**config.mk**
```make
export PLATFORM = asap7
export DESIGN_NAME = char_wr_arbiter
export DESIGN_NICKNAME = d
export VERILOG_FILES = /design/src/rtl/char_wr_arbiter.sv
export SDC_FILE = /design/constraint.sdc
export NUM_CORES = 1
export LEC_CHECK = 0
export BUFFER_PORTS_ARGS = -buffer_cell BUFx2_ASAP7_75t_R
export CAP_MARGIN = 5
export CORE_ASPECT_RATIO = 1.1
export CORE_MARGIN = 1
export CORE_UTILIZATION = 59
export CORNER = BC
export CTS_CLUSTER_SIZE = 24
export DETAILED_ROUTE_END_ITERATION = 10
export GPL_ROUTABILITY_DRIVEN = 1
export PLACE_DENSITY = 0.92
export SETUP_SLACK_MARGIN = 30.0
export SLEW_MARGIN = 20
export SYNTH_ARGS = -nofsm -noshare
export SYNTH_HDL_FRONTEND = slang
export SYNTH_SLANG_ARGS = --single-unit
```
**constraint.sdc**
```tcl
# times in ps, capacitances in fF
create_clock -name clk -period 550 [get_ports clk]
set_input_delay 55 -clock clk [delete_from_list [all_inputs] [get_ports clk]]
set_output_delay 55 -clock clk [all_outputs]
set_load 1 [all_outputs]
```
**src/rtl/char_wr_arbiter.sv**
```systemverilog
// Write-port owner for the 80x60 VGA character buffer: round-robin arbitration
// between two requesters plus a full-screen clear sequencer.
`timescale 1ns/1ps

module char_wr_arbiter #(
   parameter int          COLS      = 80,
   parameter int          ROWS      = 60,
   parameter int          ADDR_W    = 13,
   parameter logic [7:0]  FILL_CHAR = 8'h20
) (
   input  logic              clk,
   input  logic              rst,
   input  logic              clr_req,
   output logic              clr_busy,
   output logic              clr_done,
   input  logic              a_req,
   input  logic [ADDR_W-1:0] a_addr,
   input  logic [7:0]        a_data,
   output logic              a_gnt,
   input  logic              b_req,
   input  logic [ADDR_W-1:0] b_addr,
   input  logic [7:0]        b_data,
   output logic              b_gnt,
   output logic [ADDR_W-1:0] buf_addr,
   output logic [7:0]        buf_data,
   output logic              buf_wr_en,
   output logic              oor_err
);

   typedef enum logic [1:0] {IDLE, WRITE, CLEAR} state_e;

   localparam logic [ADDR_W-1:0] CELLS     = ADDR_W'(COLS * ROWS);
   localparam logic [ADDR_W-1:0] LAST_CELL = ADDR_W'(COLS * ROWS - 1);

   state_e            state_q, state_d;
   logic [ADDR_W-1:0] cnt_q, cnt_d;
   logic              clr_last_q, clr_last_d;
   logic              clr_pend_q, clr_pend_d;
   logic              ptr_q, ptr_d;           // 1 = A won last, so B is favoured next
   logic [ADDR_W-1:0] buf_addr_q, buf_addr_d;
   logic [7:0]        buf_data_q, buf_data_d;
   logic              wr_en_q, wr_en_d;
   logic              a_gnt_q, a_gnt_d;
   logic              b_gnt_q, b_gnt_d;
   logic              busy_q, busy_d;
   logic              done_q, done_d;
   logic              oor_q, oor_d;

   logic              grant_a, grant_b;
   logic [ADDR_W-1:0] win_addr;
   logic [7:0]        win_data;

   always_comb begin
      // NOTE: every signal gets a default before any branch so no latch is inferred.
      state_d    = state_q;
      cnt_d      = cnt_q;
      clr_last_d = clr_last_q;
      clr_pend_d = clr_pend_q;
      ptr_d      = ptr_q;
      buf_addr_d = buf_addr_q;
      buf_data_d = buf_data_q;
      wr_en_d    = 1'b0;
      a_gnt_d    = 1'b0;
      b_gnt_d    = 1'b0;
      done_d     = 1'b0;
      oor_d      = oor_q;
      grant_a    = 1'b0;
      grant_b    = 1'b0;
      win_addr   = a_addr;
      win_data   = a_data;

      case (state_q)
         IDLE: begin
            if (clr_pend_q) begin
               state_d    = CLEAR;
               cnt_d      = '0;
               clr_last_d = 1'b0;
               clr_pend_d = 1'b0;
            end else begin
               if (a_req && b_req) begin
                  grant_a = ~ptr_q;
                  grant_b = ptr_q;
               end else begin
                  grant_a = a_req;
                  grant_b = b_req;
               end
               if (grant_b) begin
                  win_addr = b_addr;
                  win_data = b_data;
               end
               if (grant_a || grant_b) begin
                  state_d = WRITE;
                  a_gnt_d = grant_a;
                  b_gnt_d = grant_b;
                  ptr_d   = grant_a;
                  // Out-of-range writes are still granted so the requester never stalls.
                  if (win_addr < CELLS) begin
                     wr_en_d    = 1'b1;
                     buf_addr_d = win_addr;
                     buf_data_d = win_data;
                  end else begin
                     oor_d = 1'b1;
                  end
               end
            end
         end
         WRITE: state_d = IDLE;
         CLEAR: begin
            if (clr_last_q) begin
               state_d    = IDLE;
               done_d     = 1'b1;
               clr_last_d = 1'b0;
            end else begin
               wr_en_d    = 1'b1;
               buf_addr_d = cnt_q;
               buf_data_d = FILL_CHAR;
               if (cnt_q == LAST_CELL) clr_last_d = 1'b1;
               else                    cnt_d      = cnt_q + ADDR_W'(1);
            end
         end
         default: state_d = IDLE;
      endcase

      if (clr_req && (state_q != CLEAR)) clr_pend_d = 1'b1;
      busy_d = clr_pend_d || (state_d == CLEAR);
   end

   always_ff @(posedge clk) begin
      if (rst) begin
         state_q    <= IDLE;
         cnt_q      <= '0;
         clr_last_q <= 1'b0;
         clr_pend_q <= 1'b0;
         ptr_q      <= 1'b0;
         buf_addr_q <= '0;
         buf_data_q <= '0;
         wr_en_q    <= 1'b0;
         a_gnt_q    <= 1'b0;
         b_gnt_q    <= 1'b0;
         busy_q     <= 1'b0;
         done_q     <= 1'b0;
         oor_q      <= 1'b0;
      end else begin
         // NOTE: non-blocking so every register samples pre-edge values.
         state_q    <= state_d;
         cnt_q      <= cnt_d;
         clr_last_q <= clr_last_d;
         clr_pend_q <= clr_pend_d;
         ptr_q      <= ptr_d;
         buf_addr_q <= buf_addr_d;
         buf_data_q <= buf_data_d;
         wr_en_q    <= wr_en_d;
         a_gnt_q    <= a_gnt_d;
         b_gnt_q    <= b_gnt_d;
         busy_q     <= busy_d;
         done_q     <= done_d;
         oor_q      <= oor_d;
      end
   end

   assign clr_busy  = busy_q;
   assign clr_done  = done_q;
   assign a_gnt     = a_gnt_q;
   assign b_gnt     = b_gnt_q;
   assign buf_addr  = buf_addr_q;
   assign buf_data  = buf_data_q;
   assign buf_wr_en = wr_en_q;
   assign oor_err   = oor_q;

endmodule

```
# After elaboration in Yosys (flattened, before gate mapping)
# Index checks and enable logic that the tools add are counted.
# Widths: inputs -> output; s select.
[totals]
register_bits = 45
input_bits = 47
output_inout_bits = 27
wordCells = 84
[op_classes]
addsub = 1
order_cmp = 1
n_eq_ne = 10
mux = 40
bitwise_logic = 6
reduce_logical = 13
[ops]
columns = ["cell", "count"]
rows = [
  ["$mux 13", 10],
  ["$pmux 13 s2", 2],
  ["$mux 8", 5],
  ["$mux 1", 16],
  ["$pmux 8 s2", 1],
  ["$ne 2x2->1 const B", 7],
  ["$add 13x1->13 const B", 1],
  ["$eq 13x13->1 const B", 1],
  ["$lt 13x13->1 const B", 1],
  ["$reduce_and 4->1", 2],
  ["$mux 2", 3],
  ["$not 1->1", 6],
  ["$reduce_and 5->1", 1],
  ["$eq 2x2->1 const B", 2],
  ["$pmux 1 s2", 2],
  ["$pmux 2 s2", 1],
  ["$reduce_or 4->1", 1],
  ["$reduce_and 3->1", 1],
  ["$logic_and 1x1->1", 2],
  ["$logic_not 2->1", 1],
  ["$logic_or 1x1->1", 2],
  ["$reduce_and 2->1", 1],
  ["$reduce_bool 2->1", 1],
  ["$reduce_or 2->1", 1],
]

# Longest topological paths before layout
# Gate-level depths: netlist of the first run.
[depth]
ltp_word = 12
ltp_mapped = 8

# Least setup slack after synthesis of the first run
# No wires, ideal clock.
[synth_path]
kind = "in2reg"
start = "in b_req"
end = "reg buf_addr_q[10], in the netlist buf_addr[10]"
setup_time_ps = 15.0
arrival_ps = 203.9
required_ps = 535.0
setup_slack_ps = 331.0
stages = 8
path_cell_list = "BUFx2 > OA211x2 > NAND2x1 > AO211x2 > AO31x2 > BUFx3 > AND4x1 > AO21x2"
[synth_via]
elab_chain_cells = 11
word_cells_on_any_way = 19
[synth_rtl]
columns = ["item", "line", "rtl"]
rows = [
  ["start, declared", "20", "input logic b_req,"],
  ["parallel branches: the longest is 11 deep, another holds $lt 13x13->1", "-", ""],
  ["end signal, assigned", "150", "buf_addr_q <= buf_addr_d;"],
  ["end, declared", "40", "logic [ADDR_W-1:0] buf_addr_q, buf_addr_d;"],
]
# Several ways; the timed one is not identified. The select of a mux whose other input is x is not followed.
# A chain may end at the register's enable or synchronous reset.

# Worst setup path after layout of the first run
[layout_path]
start = "reg ptr_q"
end = "reg buf_data_q[5], in the netlist buf_data[5]"
[layout_via]
elab_chain_cells = 9
word_cells_on_any_way = 20
[layout_rtl]
columns = ["item", "line", "rtl"]
rows = [
  ["start, declared", "39", "logic ptr_q, ptr_d;"],
  ["start signal, assigned", "149", "ptr_q <= ptr_d;"],
  ["$mux 1", "80", "if (a_req && b_req) begin"],
  ["$mux 1", "74", "if (clr_pend_q) begin"],
  ["$mux 1", "72", "case (state_q)"],
  ["$mux 13", "87", "if (grant_b) begin"],
  ["$mux 13", "74", ""],
  ["$mux 13", "72", ""],
  ["$lt 13x13->1", "97", "if (win_addr < CELLS) begin"],
  ["$ne 2x2->1 (no source line)", "-", ""],
  ["$reduce_and 5->1 (no source line)", "-", ""],
  ["end signal, assigned", "151", "buf_data_q <= buf_data_d;"],
  ["end, declared", "41", "logic [7:0] buf_data_q, buf_data_d;"],
]
# Several ways; a longest one is shown, not always the timed one. The select of a mux whose other input is x is not followed.

==> qor.yml, run 1 <==
yosys:
  ys_ff_latch: 45
  syn_inst: 318
  syn_nets: 365
  ys_seq_area_frac: 0.3431
  ys_types: 35
  netlist_area_um2: 38.24
  ys.warnings.count: 1
  avgSynthCellArea_um2: 0.1203
  synth-main-ff-cell: "DFFHQNx1"
  async_flop_share: 0
timing:
  setup_ws_ps: 149.0
  setup_viol: 0
  max-slew-margin-rel: 0.5034
  drv_slew: 0
  fin_setup_tns_ps: 0
  fmax_ghz: 2.494
  rsz0062_at_grt: "false"
  fin_crit_sh: 0.7290
  finalHoldViolations: 0
  skew_ps: 3.665
  worst_slew_pin_slew_ps: 158.9
  hold-worst-slack_ps: 25.62
  fin_crit_ps: 401.0
place:
  portBuffers: 73
  hpwl_um: 604.2
  numPlacedInstances: 423
  place_ws_ps: 135.4
  dpl_cell_area_um2: 42.91
  place_congestion: 0.5489
power_and_ir_drop:
  power_frac_comb: 0.290
  powerDensity_nw_per_um2: 6540
  power_uw: 284.4
  p_sw_uw: 86.88
  p_int_uw: 197.5
  leakage_nw: 26.67
  irDropWorstVdd_mv: 1.802
  switching_share: 0.3055
  p_seq_frac: 0.508
  p_clk_frac: 0.202
route:
  drt_iter0_drc: 57
  dr.pass1.iters: 4
  wl_per_cell_um: 1.817
  vias: 3043
  m2Wirelength_um: 265
  drc: 0
  ant_nets: 0
  vias_per_cell: 7.060
  wl_m3_um: 370
  drt-total-wl_um: 783
  wl_m4_um: 98
final_layout:
  fin_area_um2: 43.49
  diodes: 0
  nFillCells: 315
  stdcell_count: 431
  post-route-util: 0.7052
  drive_above_1_share: 0.3720
  area_growth_pct: 13.73
  final_nets: 417
worst_hold_path:
  whs_path_depth: 2
  hp-class: "in -> reg"
clock_tree:
  insertion_delay_ps: 40
  cts.sinks: 45
  clockBufferDepth: 2
  cts_resized: 0
  cts_hold_buf: 0
  cts_buffers: 5
  postCtsSetupBuffers: 0
  cts_tree: "done"
  clk_pin_slew_ps: 28
  cts_root_buffer: "BUFx2"
  cts_max_level: 2
die:
  rows: 30
  ios: 74
  die_h_um: 10.44
  dieArea_um2: 101.1
  die_w_um: 9.676
  start_util: 0.6201
  core_area_um2: 61.67
status:
  status: "finished, final reports clean"
critical_path:
  cp.required_ps: 582
  start_kind: "flop"
  rr_worst_depth: 6
  crit_fanout: 26
  worstSetupPathType: "reg -> reg"
  regToRegSetupSlack_ps: 149
  critPathCaptureType: "flop"
  crit_arrival_ps: 433
global_route:
  grt_pass1_wl_um: 1252
  grt_max_degree: 34
  gr-total-overflow: 0
  grtUsageTotal: 0.09584
  grt_pass1_vias: 2878
flow_run:
  drv_cap: 0
==> cell families (layout without fill, tap and decap cells) <==
family,count (synthesis),in the layout,share of synthesized area
compound gates,80,80,0.2329
xor+xnor,4,4,0.01716
buf+inv,67,120,0.1079
flops,45,45,0.3431
simple gates,122,122,0.2989
==> final cells by class <==
| cell class | count | area [um^2] | share of cell area |
|---|---|---|---|
| Multi-Input combinational cell | 206 | 21.00 | 0.4827 |
| Tap cell | 60 | 1.750 | 0.04023 |
| Inverter | 39 | 1.720 | 0.03956 |
| Timing Repair Buffer | 73 | 5.322 | 0.1224 |
| Clock buffer | 8 | 0.5832 | 0.01341 |
| Sequential cell | 45 | 13.12 | 0.3017 |
==> state kept, by name, indices dropped and copies added, names as in the netlist, 2 cells and up <==
| register | cells |
|---|---|
| state_q | 2 |
| cnt_q | 13 |
| buf_addr | 13 |
| buf_data | 8 |
==> cells in the final DEF (no fill, tap or decap), types with 2 or more instances in the layout <==
cell and instances:
OR3x1 15, XOR2x2 2, AO21x1 27, OR5x1 3, AND2x2 7, NAND2x1 16, NOR2x1 6, AO221x1 2
OR4x1 10, AO32x1 2, AO31x2 2, OR2x2 11, AOI21x1 8, AND4x1 16, OA21x2 4, AND3x1 30
AO21x2 3, BUFx2 81, OA211x2 19, OR4x2 2, OAI21x1 11, DFFHQNx1 45, INVx1 38, OR3x2 2
==> power by group through the flow <==
stage                     Combinational [mW]  Clock (mW)  Sequential [mW]
after floorplan                       0.0683           0            0.147
after global placement                0.0812           0            0.149
after detailed placement              0.0822           0            0.149
after CTS                             0.0824      0.0578            0.144
after global routing                  0.0863      0.0604            0.145
final                                 0.0826      0.0575            0.144
==> final timing paths <==
check,start,to
setup / recovery,ptr_q$_SDFFE_PP0P_,buf_data[5]$_SDFFE_PP0P_
hold / removal,a_req,a_gnt$_SDFF_PP0_
setup reg to reg,ptr_q$_SDFFE_PP0P_,buf_data[5]$_SDFFE_PP0P_
hold reg to reg,oor_err$_SDFFE_PP0P_,oor_err$_SDFFE_PP0P_
==> metal layers <==
metal / GRT usage / share of wire / vias to the layer above
M1: - / - / 1216
M2: 0.2133 / 0.34 / 1553
M3: 0.1819 / 0.47 / 223
M4: 0.02962 / 0.13 / 51
M5: 0.04555 / 0.063 / 0
M6: 0 / 0 / 0
M7: 0 / 0 / -
==> cells in the mapped netlist (all sizes together), types with 8 or more instances <==
| library cell | n | area share |
|---|---|---|
| AND2 | 8 | 0.020 |
| AND4 | 16 | 0.043 |
| AOI21 | 8 | 0.024 |
| OR4 | 12 | 0.033 |
| INV | 39 | 0.045 |
| AO21 | 30 | 0.070 |
| OA211 | 19 | 0.058 |
| BUF | 28 | 0.063 |
| OR3 | 18 | 0.043 |
| DFFHQN | 45 | 0.34 |
| NAND2 | 16 | 0.037 |
| OR2 | 11 | 0.025 |
| OAI21 | 11 | 0.034 |
| AND3 | 30 | 0.069 |
==> critical path: stages, from the launching register on <==
cell and delay, ps:
DFFHQNx1 45, NAND2x1 64, NAND2x1 84, AO21x1 38
AO31x2 36, NAND2x1 75, OA211x2 36
No activity file was read; power rests on OpenSTA's default activity.
==> run 2: changes to the inputs <==
- CORE_UTILIZATION: 59 -> 54
- PLACE_DENSITY: 0.92 -> 0.85
- clock period: 550 -> 376 ps (I/O delays scaled with it)
==> qor.yml, run 2 (same netlist as run 1, synthesis figures left out) <==
global_route:
  grt_max_degree: 34
  grtUsageTotal: 0.08685
  gr-total-overflow: 0
  grt_pass1_wl_um: 1226
  grt_pass1_vias: 2983
clock_tree:
  cts_hold_buf: 0
  cts_tree: "done"
  cts_root_buffer: "BUFx2"
  clk_pin_slew_ps: 32
  cts_buffers: 5
  postCtsSetupBuffers: 0
  clockBufferDepth: 2
  insertion_delay_ps: 41
  cts_max_level: 2
  cts.sinks: 45
  cts_resized: 0
power_and_ir_drop:
  p_sw_uw: 133.0
  power_frac_comb: 0.266
  leakage_nw: 27.29
  p_seq_frac: 0.463
  powerDensity_nw_per_um2: 10310
  p_clk_frac: 0.270
  switching_share: 0.2918
  irDropWorstVdd_mv: 2.474
  p_int_uw: 322.7
timing:
  fin_crit_sh: 0.7747
  skew_ps: 4.096
  fin_crit_ps: 291.3
  worst_slew_pin_slew_ps: 144.2
  rsz0062_at_grt: "false"
  fmax_ghz: 3.433
  setup_viol: 0
  finalHoldViolations: 0
  drv_slew: 0
  fin_setup_tns_ps: 0
  max-slew-margin-rel: 0.5494
die:
  start_util: 0.5538
  dieArea_um2: 108.5
  die_w_um: 10.02
  die_h_um: 10.83
  rows: 32
  core_area_um2: 69.05
  ios: 74
final_layout:
  final_cell_mix: "BUFx2 (78), DFFHQNx1 (45), INVx1 (38)"
  fin_area_um2: 44.19
  layout_commonest_cell: "BUFx2"
  nFillCells: 421
  area_growth_pct: 15.56
  diodes: 0
  final_nets: 419
  drive_above_1_share: 0.3753
route:
  ant_nets: 0
  vias_per_cell: 6.879
  vias: 3006
  drt-total-wl_um: 772
  dr.pass1.iters: 4
  wl_per_cell_um: 1.767
  drt_iter0_drc: 77
  drc: 0
critical_path:
  cp_cell_sequence: "NAND2x1 > NAND2x1 > AO21x1 > AO31x2 > NAND2x1 > OA211x2"
  slowest_stage: "NAND2x1"
  slowest_delay_ps: 76
  cp.required_ps: 409
  crit_arrival_ps: 324
  crit_top_cell: "NAND2x1"
  worstSetupPathType: "reg -> reg"
  path_delay_family: "simple AND/OR/NAND/NOR gates"
  crit_fanout: 22
  path_buf_inv: 0
  critPathCaptureType: "flop"
  start_kind: "flop"
place:
  dpl_cell_area_um2: 43.20
  portBuffers: 73
  place_congestion: 0.5495
  hpwl_um: 590.1
status:
  status: "finished, final reports clean"
worst_hold_path:
  hp-class: "in -> reg"
flow_run:
  drv_cap: 0
==> run 2: final cells by class <==
cell class	instances	area, um^2	area share
clock buffers	7	0.9185	0.02079
clock inverters	1	0.07290	0.001650
inverters	39	1.720	0.03893
multi-input cells	206	21.00	0.4751
flip-flops and latches	45	13.12	0.2969
well taps	64	1.866	0.04223
repair buffers	75	5.497	0.1244
==> run 2: per-layer routing <==
metal  part of all wire  routed length (um)  up-vias  GRT usage
M1                    -                   -     1221          -
M2                 0.34                 259     1529     0.1741
M3                 0.51                 391      202     0.1849
M4                0.092                  71       54    0.02262
M5                0.063                  49        0    0.04046
M6                    0                   0        0          0
M7                    0                   0        -          0
==> run 2: stage by stage <==
step	setup slack, ps	hold slack [ps]	power [mW]	cells	utilization
final	84.71	8.184	0.4558	437	0.6400
after global routing	73.05	7.377	0.4668	437	0.6400
after CTS	86.53	7.867	0.4569	437	0.6400
after detailed placement	44.18	44.99	0.3397	429	0.6256
after global placement	49.14	44.55	0.3381	429	0.6256
after floorplan	159.6	38.63	0.3150	318	-
==> run 2: power by group through the flow <==
| stage | registers, mW | clock network (mW) | logic, mW |
|---|---|---|---|
| after floorplan | 0.215 | 0 | 0.0998 |
| after global placement | 0.218 | 0 | 0.120 |
| after detailed placement | 0.218 | 0 | 0.121 |
| after CTS | 0.211 | 0.124 | 0.122 |
| after global routing | 0.212 | 0.128 | 0.127 |
| final | 0.211 | 0.123 | 0.121 |
==> run 2: worst register-to-register path, delay by kind of cell (launching register included) <==
kind / cells / stage delay (ps)
DFF: 1 / 45
and+or+nand+nor: 3 / 130
AOI/OAI and AO/OA: 3 / 109
==> run 2: worst paths after layout <==
path	cells after the start	slack (ps)	startpoint	endpoint
setup / recovery	6	85	ptr_q$_SDFFE_PP0P_	buf_data[5]$_SDFFE_PP0P_
hold / removal	2	8	a_req	a_gnt$_SDFF_PP0_
hold reg to reg	2	47	oor_err$_SDFFE_PP0P_	oor_err$_SDFFE_PP0P_
setup reg to reg	6	85	ptr_q$_SDFFE_PP0P_	buf_data[5]$_SDFFE_PP0P_
==> run 3: changes to the inputs <==
- clock period: 376 -> 290 ps (I/O delays scaled with it)
==> qor.yml, run 3 (same netlist as run 1, synthesis figures left out) <==
timing:
  rsz0062_at_grt: "false"
  finalHoldViolations: 0
  worst_slew_pin_slew_ps: 83.15
  skew_ps: 3.843
  fin_crit_ps: 251.2
  setup_viol: 0
  fmax_ghz: 3.981
  drv_slew: 0
  fin_crit_sh: 0.8663
  max-slew-margin-rel: 0.7401
  fin_setup_tns_ps: 0
clock_tree:
  cts_root_buffer: "BUFx2"
  cts_buffers: 5
  clockBufferDepth: 2
  cts.sinks: 45
  clk_pin_slew_ps: 29
  insertion_delay_ps: 41
  cts_tree: "done"
  cts_max_level: 2
route:
  wl_m3_um: 378
  wl_per_cell_um: 1.773
  vias: 3090
  dr.pass1.iters: 4
  vias_per_cell: 7.007
  drc: 0
  drt-total-wl_um: 782
  drt_iter0_drc: 95
  wl_m4_um: 73
  m2Wirelength_um: 270
  ant_nets: 0
critical_path:
  worstSetupPathType: "reg -> reg"
  cp.required_ps: 331
  r2r_start: "state_q[1]$_SDFF_PP0_"
  critPathLaunch: "state_q[1]$_SDFF_PP0_"
  critPathCaptureType: "flop"
  crit_fanout: 22
  crit_arrival_ps: 292
  start_kind: "flop"
  rr_worst_depth: 7
power_and_ir_drop:
  powerDensity_nw_per_um2: 13240
  leakage_nw: 27.76
  irDropWorstVdd_mv: 3.516
die:
  start_util: 0.5538
  dieArea_um2: 108.5
  ios: 74
  rows: 32
  die_h_um: 10.83
  die_w_um: 10.02
  core_area_um2: 69.05
global_route:
  gr-total-overflow: 0
  grt_pass1_vias: 2892
  grtUsageTotal: 0.09149
  grt_max_degree: 31
  grt_pass1_wl_um: 1275
final_layout:
  diodes: 0
  area_growth_pct: 16.93
  seq_area_um2: 13.12
  final_nets: 424
  layout_commonest_cell: "BUFx2"
  final_cell_mix: "BUFx2 (79), DFFHQNx1 (45), INVx1 (38)"
  drive_above_1_share: 0.3873
  multi_input_area_um2: 21.11
  stdcell_count: 441
  nFillCells: 390
place:
  hpwl_um: 602.6
  portBuffers: 73
  place_congestion: 0.5475
  numPlacedInstances: 433
worst_hold_path:
  whs_path_depth: 3
  hold_start: "clr_req"
  hp-class: "in -> reg"
flow_run:
  drv_cap: 0
status:
  status: "finished, final reports clean"
run 3: final cells by class:
class,count,share of cell area
multi-input cells,206,0.4721
inverters,39,0.03847
repair buffers,80,0.1337
flip-flops and latches,45,0.2934
clock buffers,7,0.02054
well taps,64,0.04173
run 3: path summary, 6_finish.rpt:
path	to	slack [ps]
max	buf_data[5]$_SDFFE_PP0P_	39
min	clr_pend_q$_SDFF_PP0_	8
min reg2reg	oor_err$_SDFFE_PP0P_	46
max reg2reg	buf_data[5]$_SDFFE_PP0P_	39
run 3: critical path: stages (launching register included):
cell	delay, ps
DFFHQNx1	65
OA211x2	45
NAND2x1	12
AO211x2	21
AO31x2	41
NAND2x1	12
BUFx3	25
OA211x2	26
run 3: report_power, final:
part | leakage [nW] | internal, mW | switching (mW)
Combinational | 19.6 | 0.0798 | 0.0823
Sequential | 7.36 | 0.262 | 0.0117
Clock | 0.761 | 0.0776 | 0.0781
run 3: what timing repair did:
action	CTS	global route
resized for setup	1	1
hold buffers	1	0
endpoints found under the hold margin	1	0
setup endpoints to repair	12	22
setup buffers	0	0
run 3: routing by layer:
layer / up-vias / part of all wire / track usage
M1: 1230 / - / -
M2: 1606 / 0.35 / 0.1906
M3: 198 / 0.48 / 0.1858
M4: 56 / 0.093 / 0.02450
M5: 0 / 0.077 / 0.04567
M6: 0 / 0 / 0
M7: - / 0 / 0
run 3: metrics by stage:
step / total power [mW] / hold WS, ps / setup slack (ps) / instance area (um^2) / utilization
floorplan: 0.4083 / 30.03 / 73.61 / 38.24 / -
global placement: 0.4420 / 45.01 / 25.67 / 43.61 / 0.6315
detailed placement: 0.4439 / 45.04 / 20.41 / 43.61 / 0.6315
CTS: 0.5918 / 8.463 / 30.74 / 44.66 / 0.6467
global route: 0.6070 / 8.749 / 31.81 / 44.72 / 0.6476
finish: 0.5919 / 8.053 / 38.78 / 44.72 / 0.6476
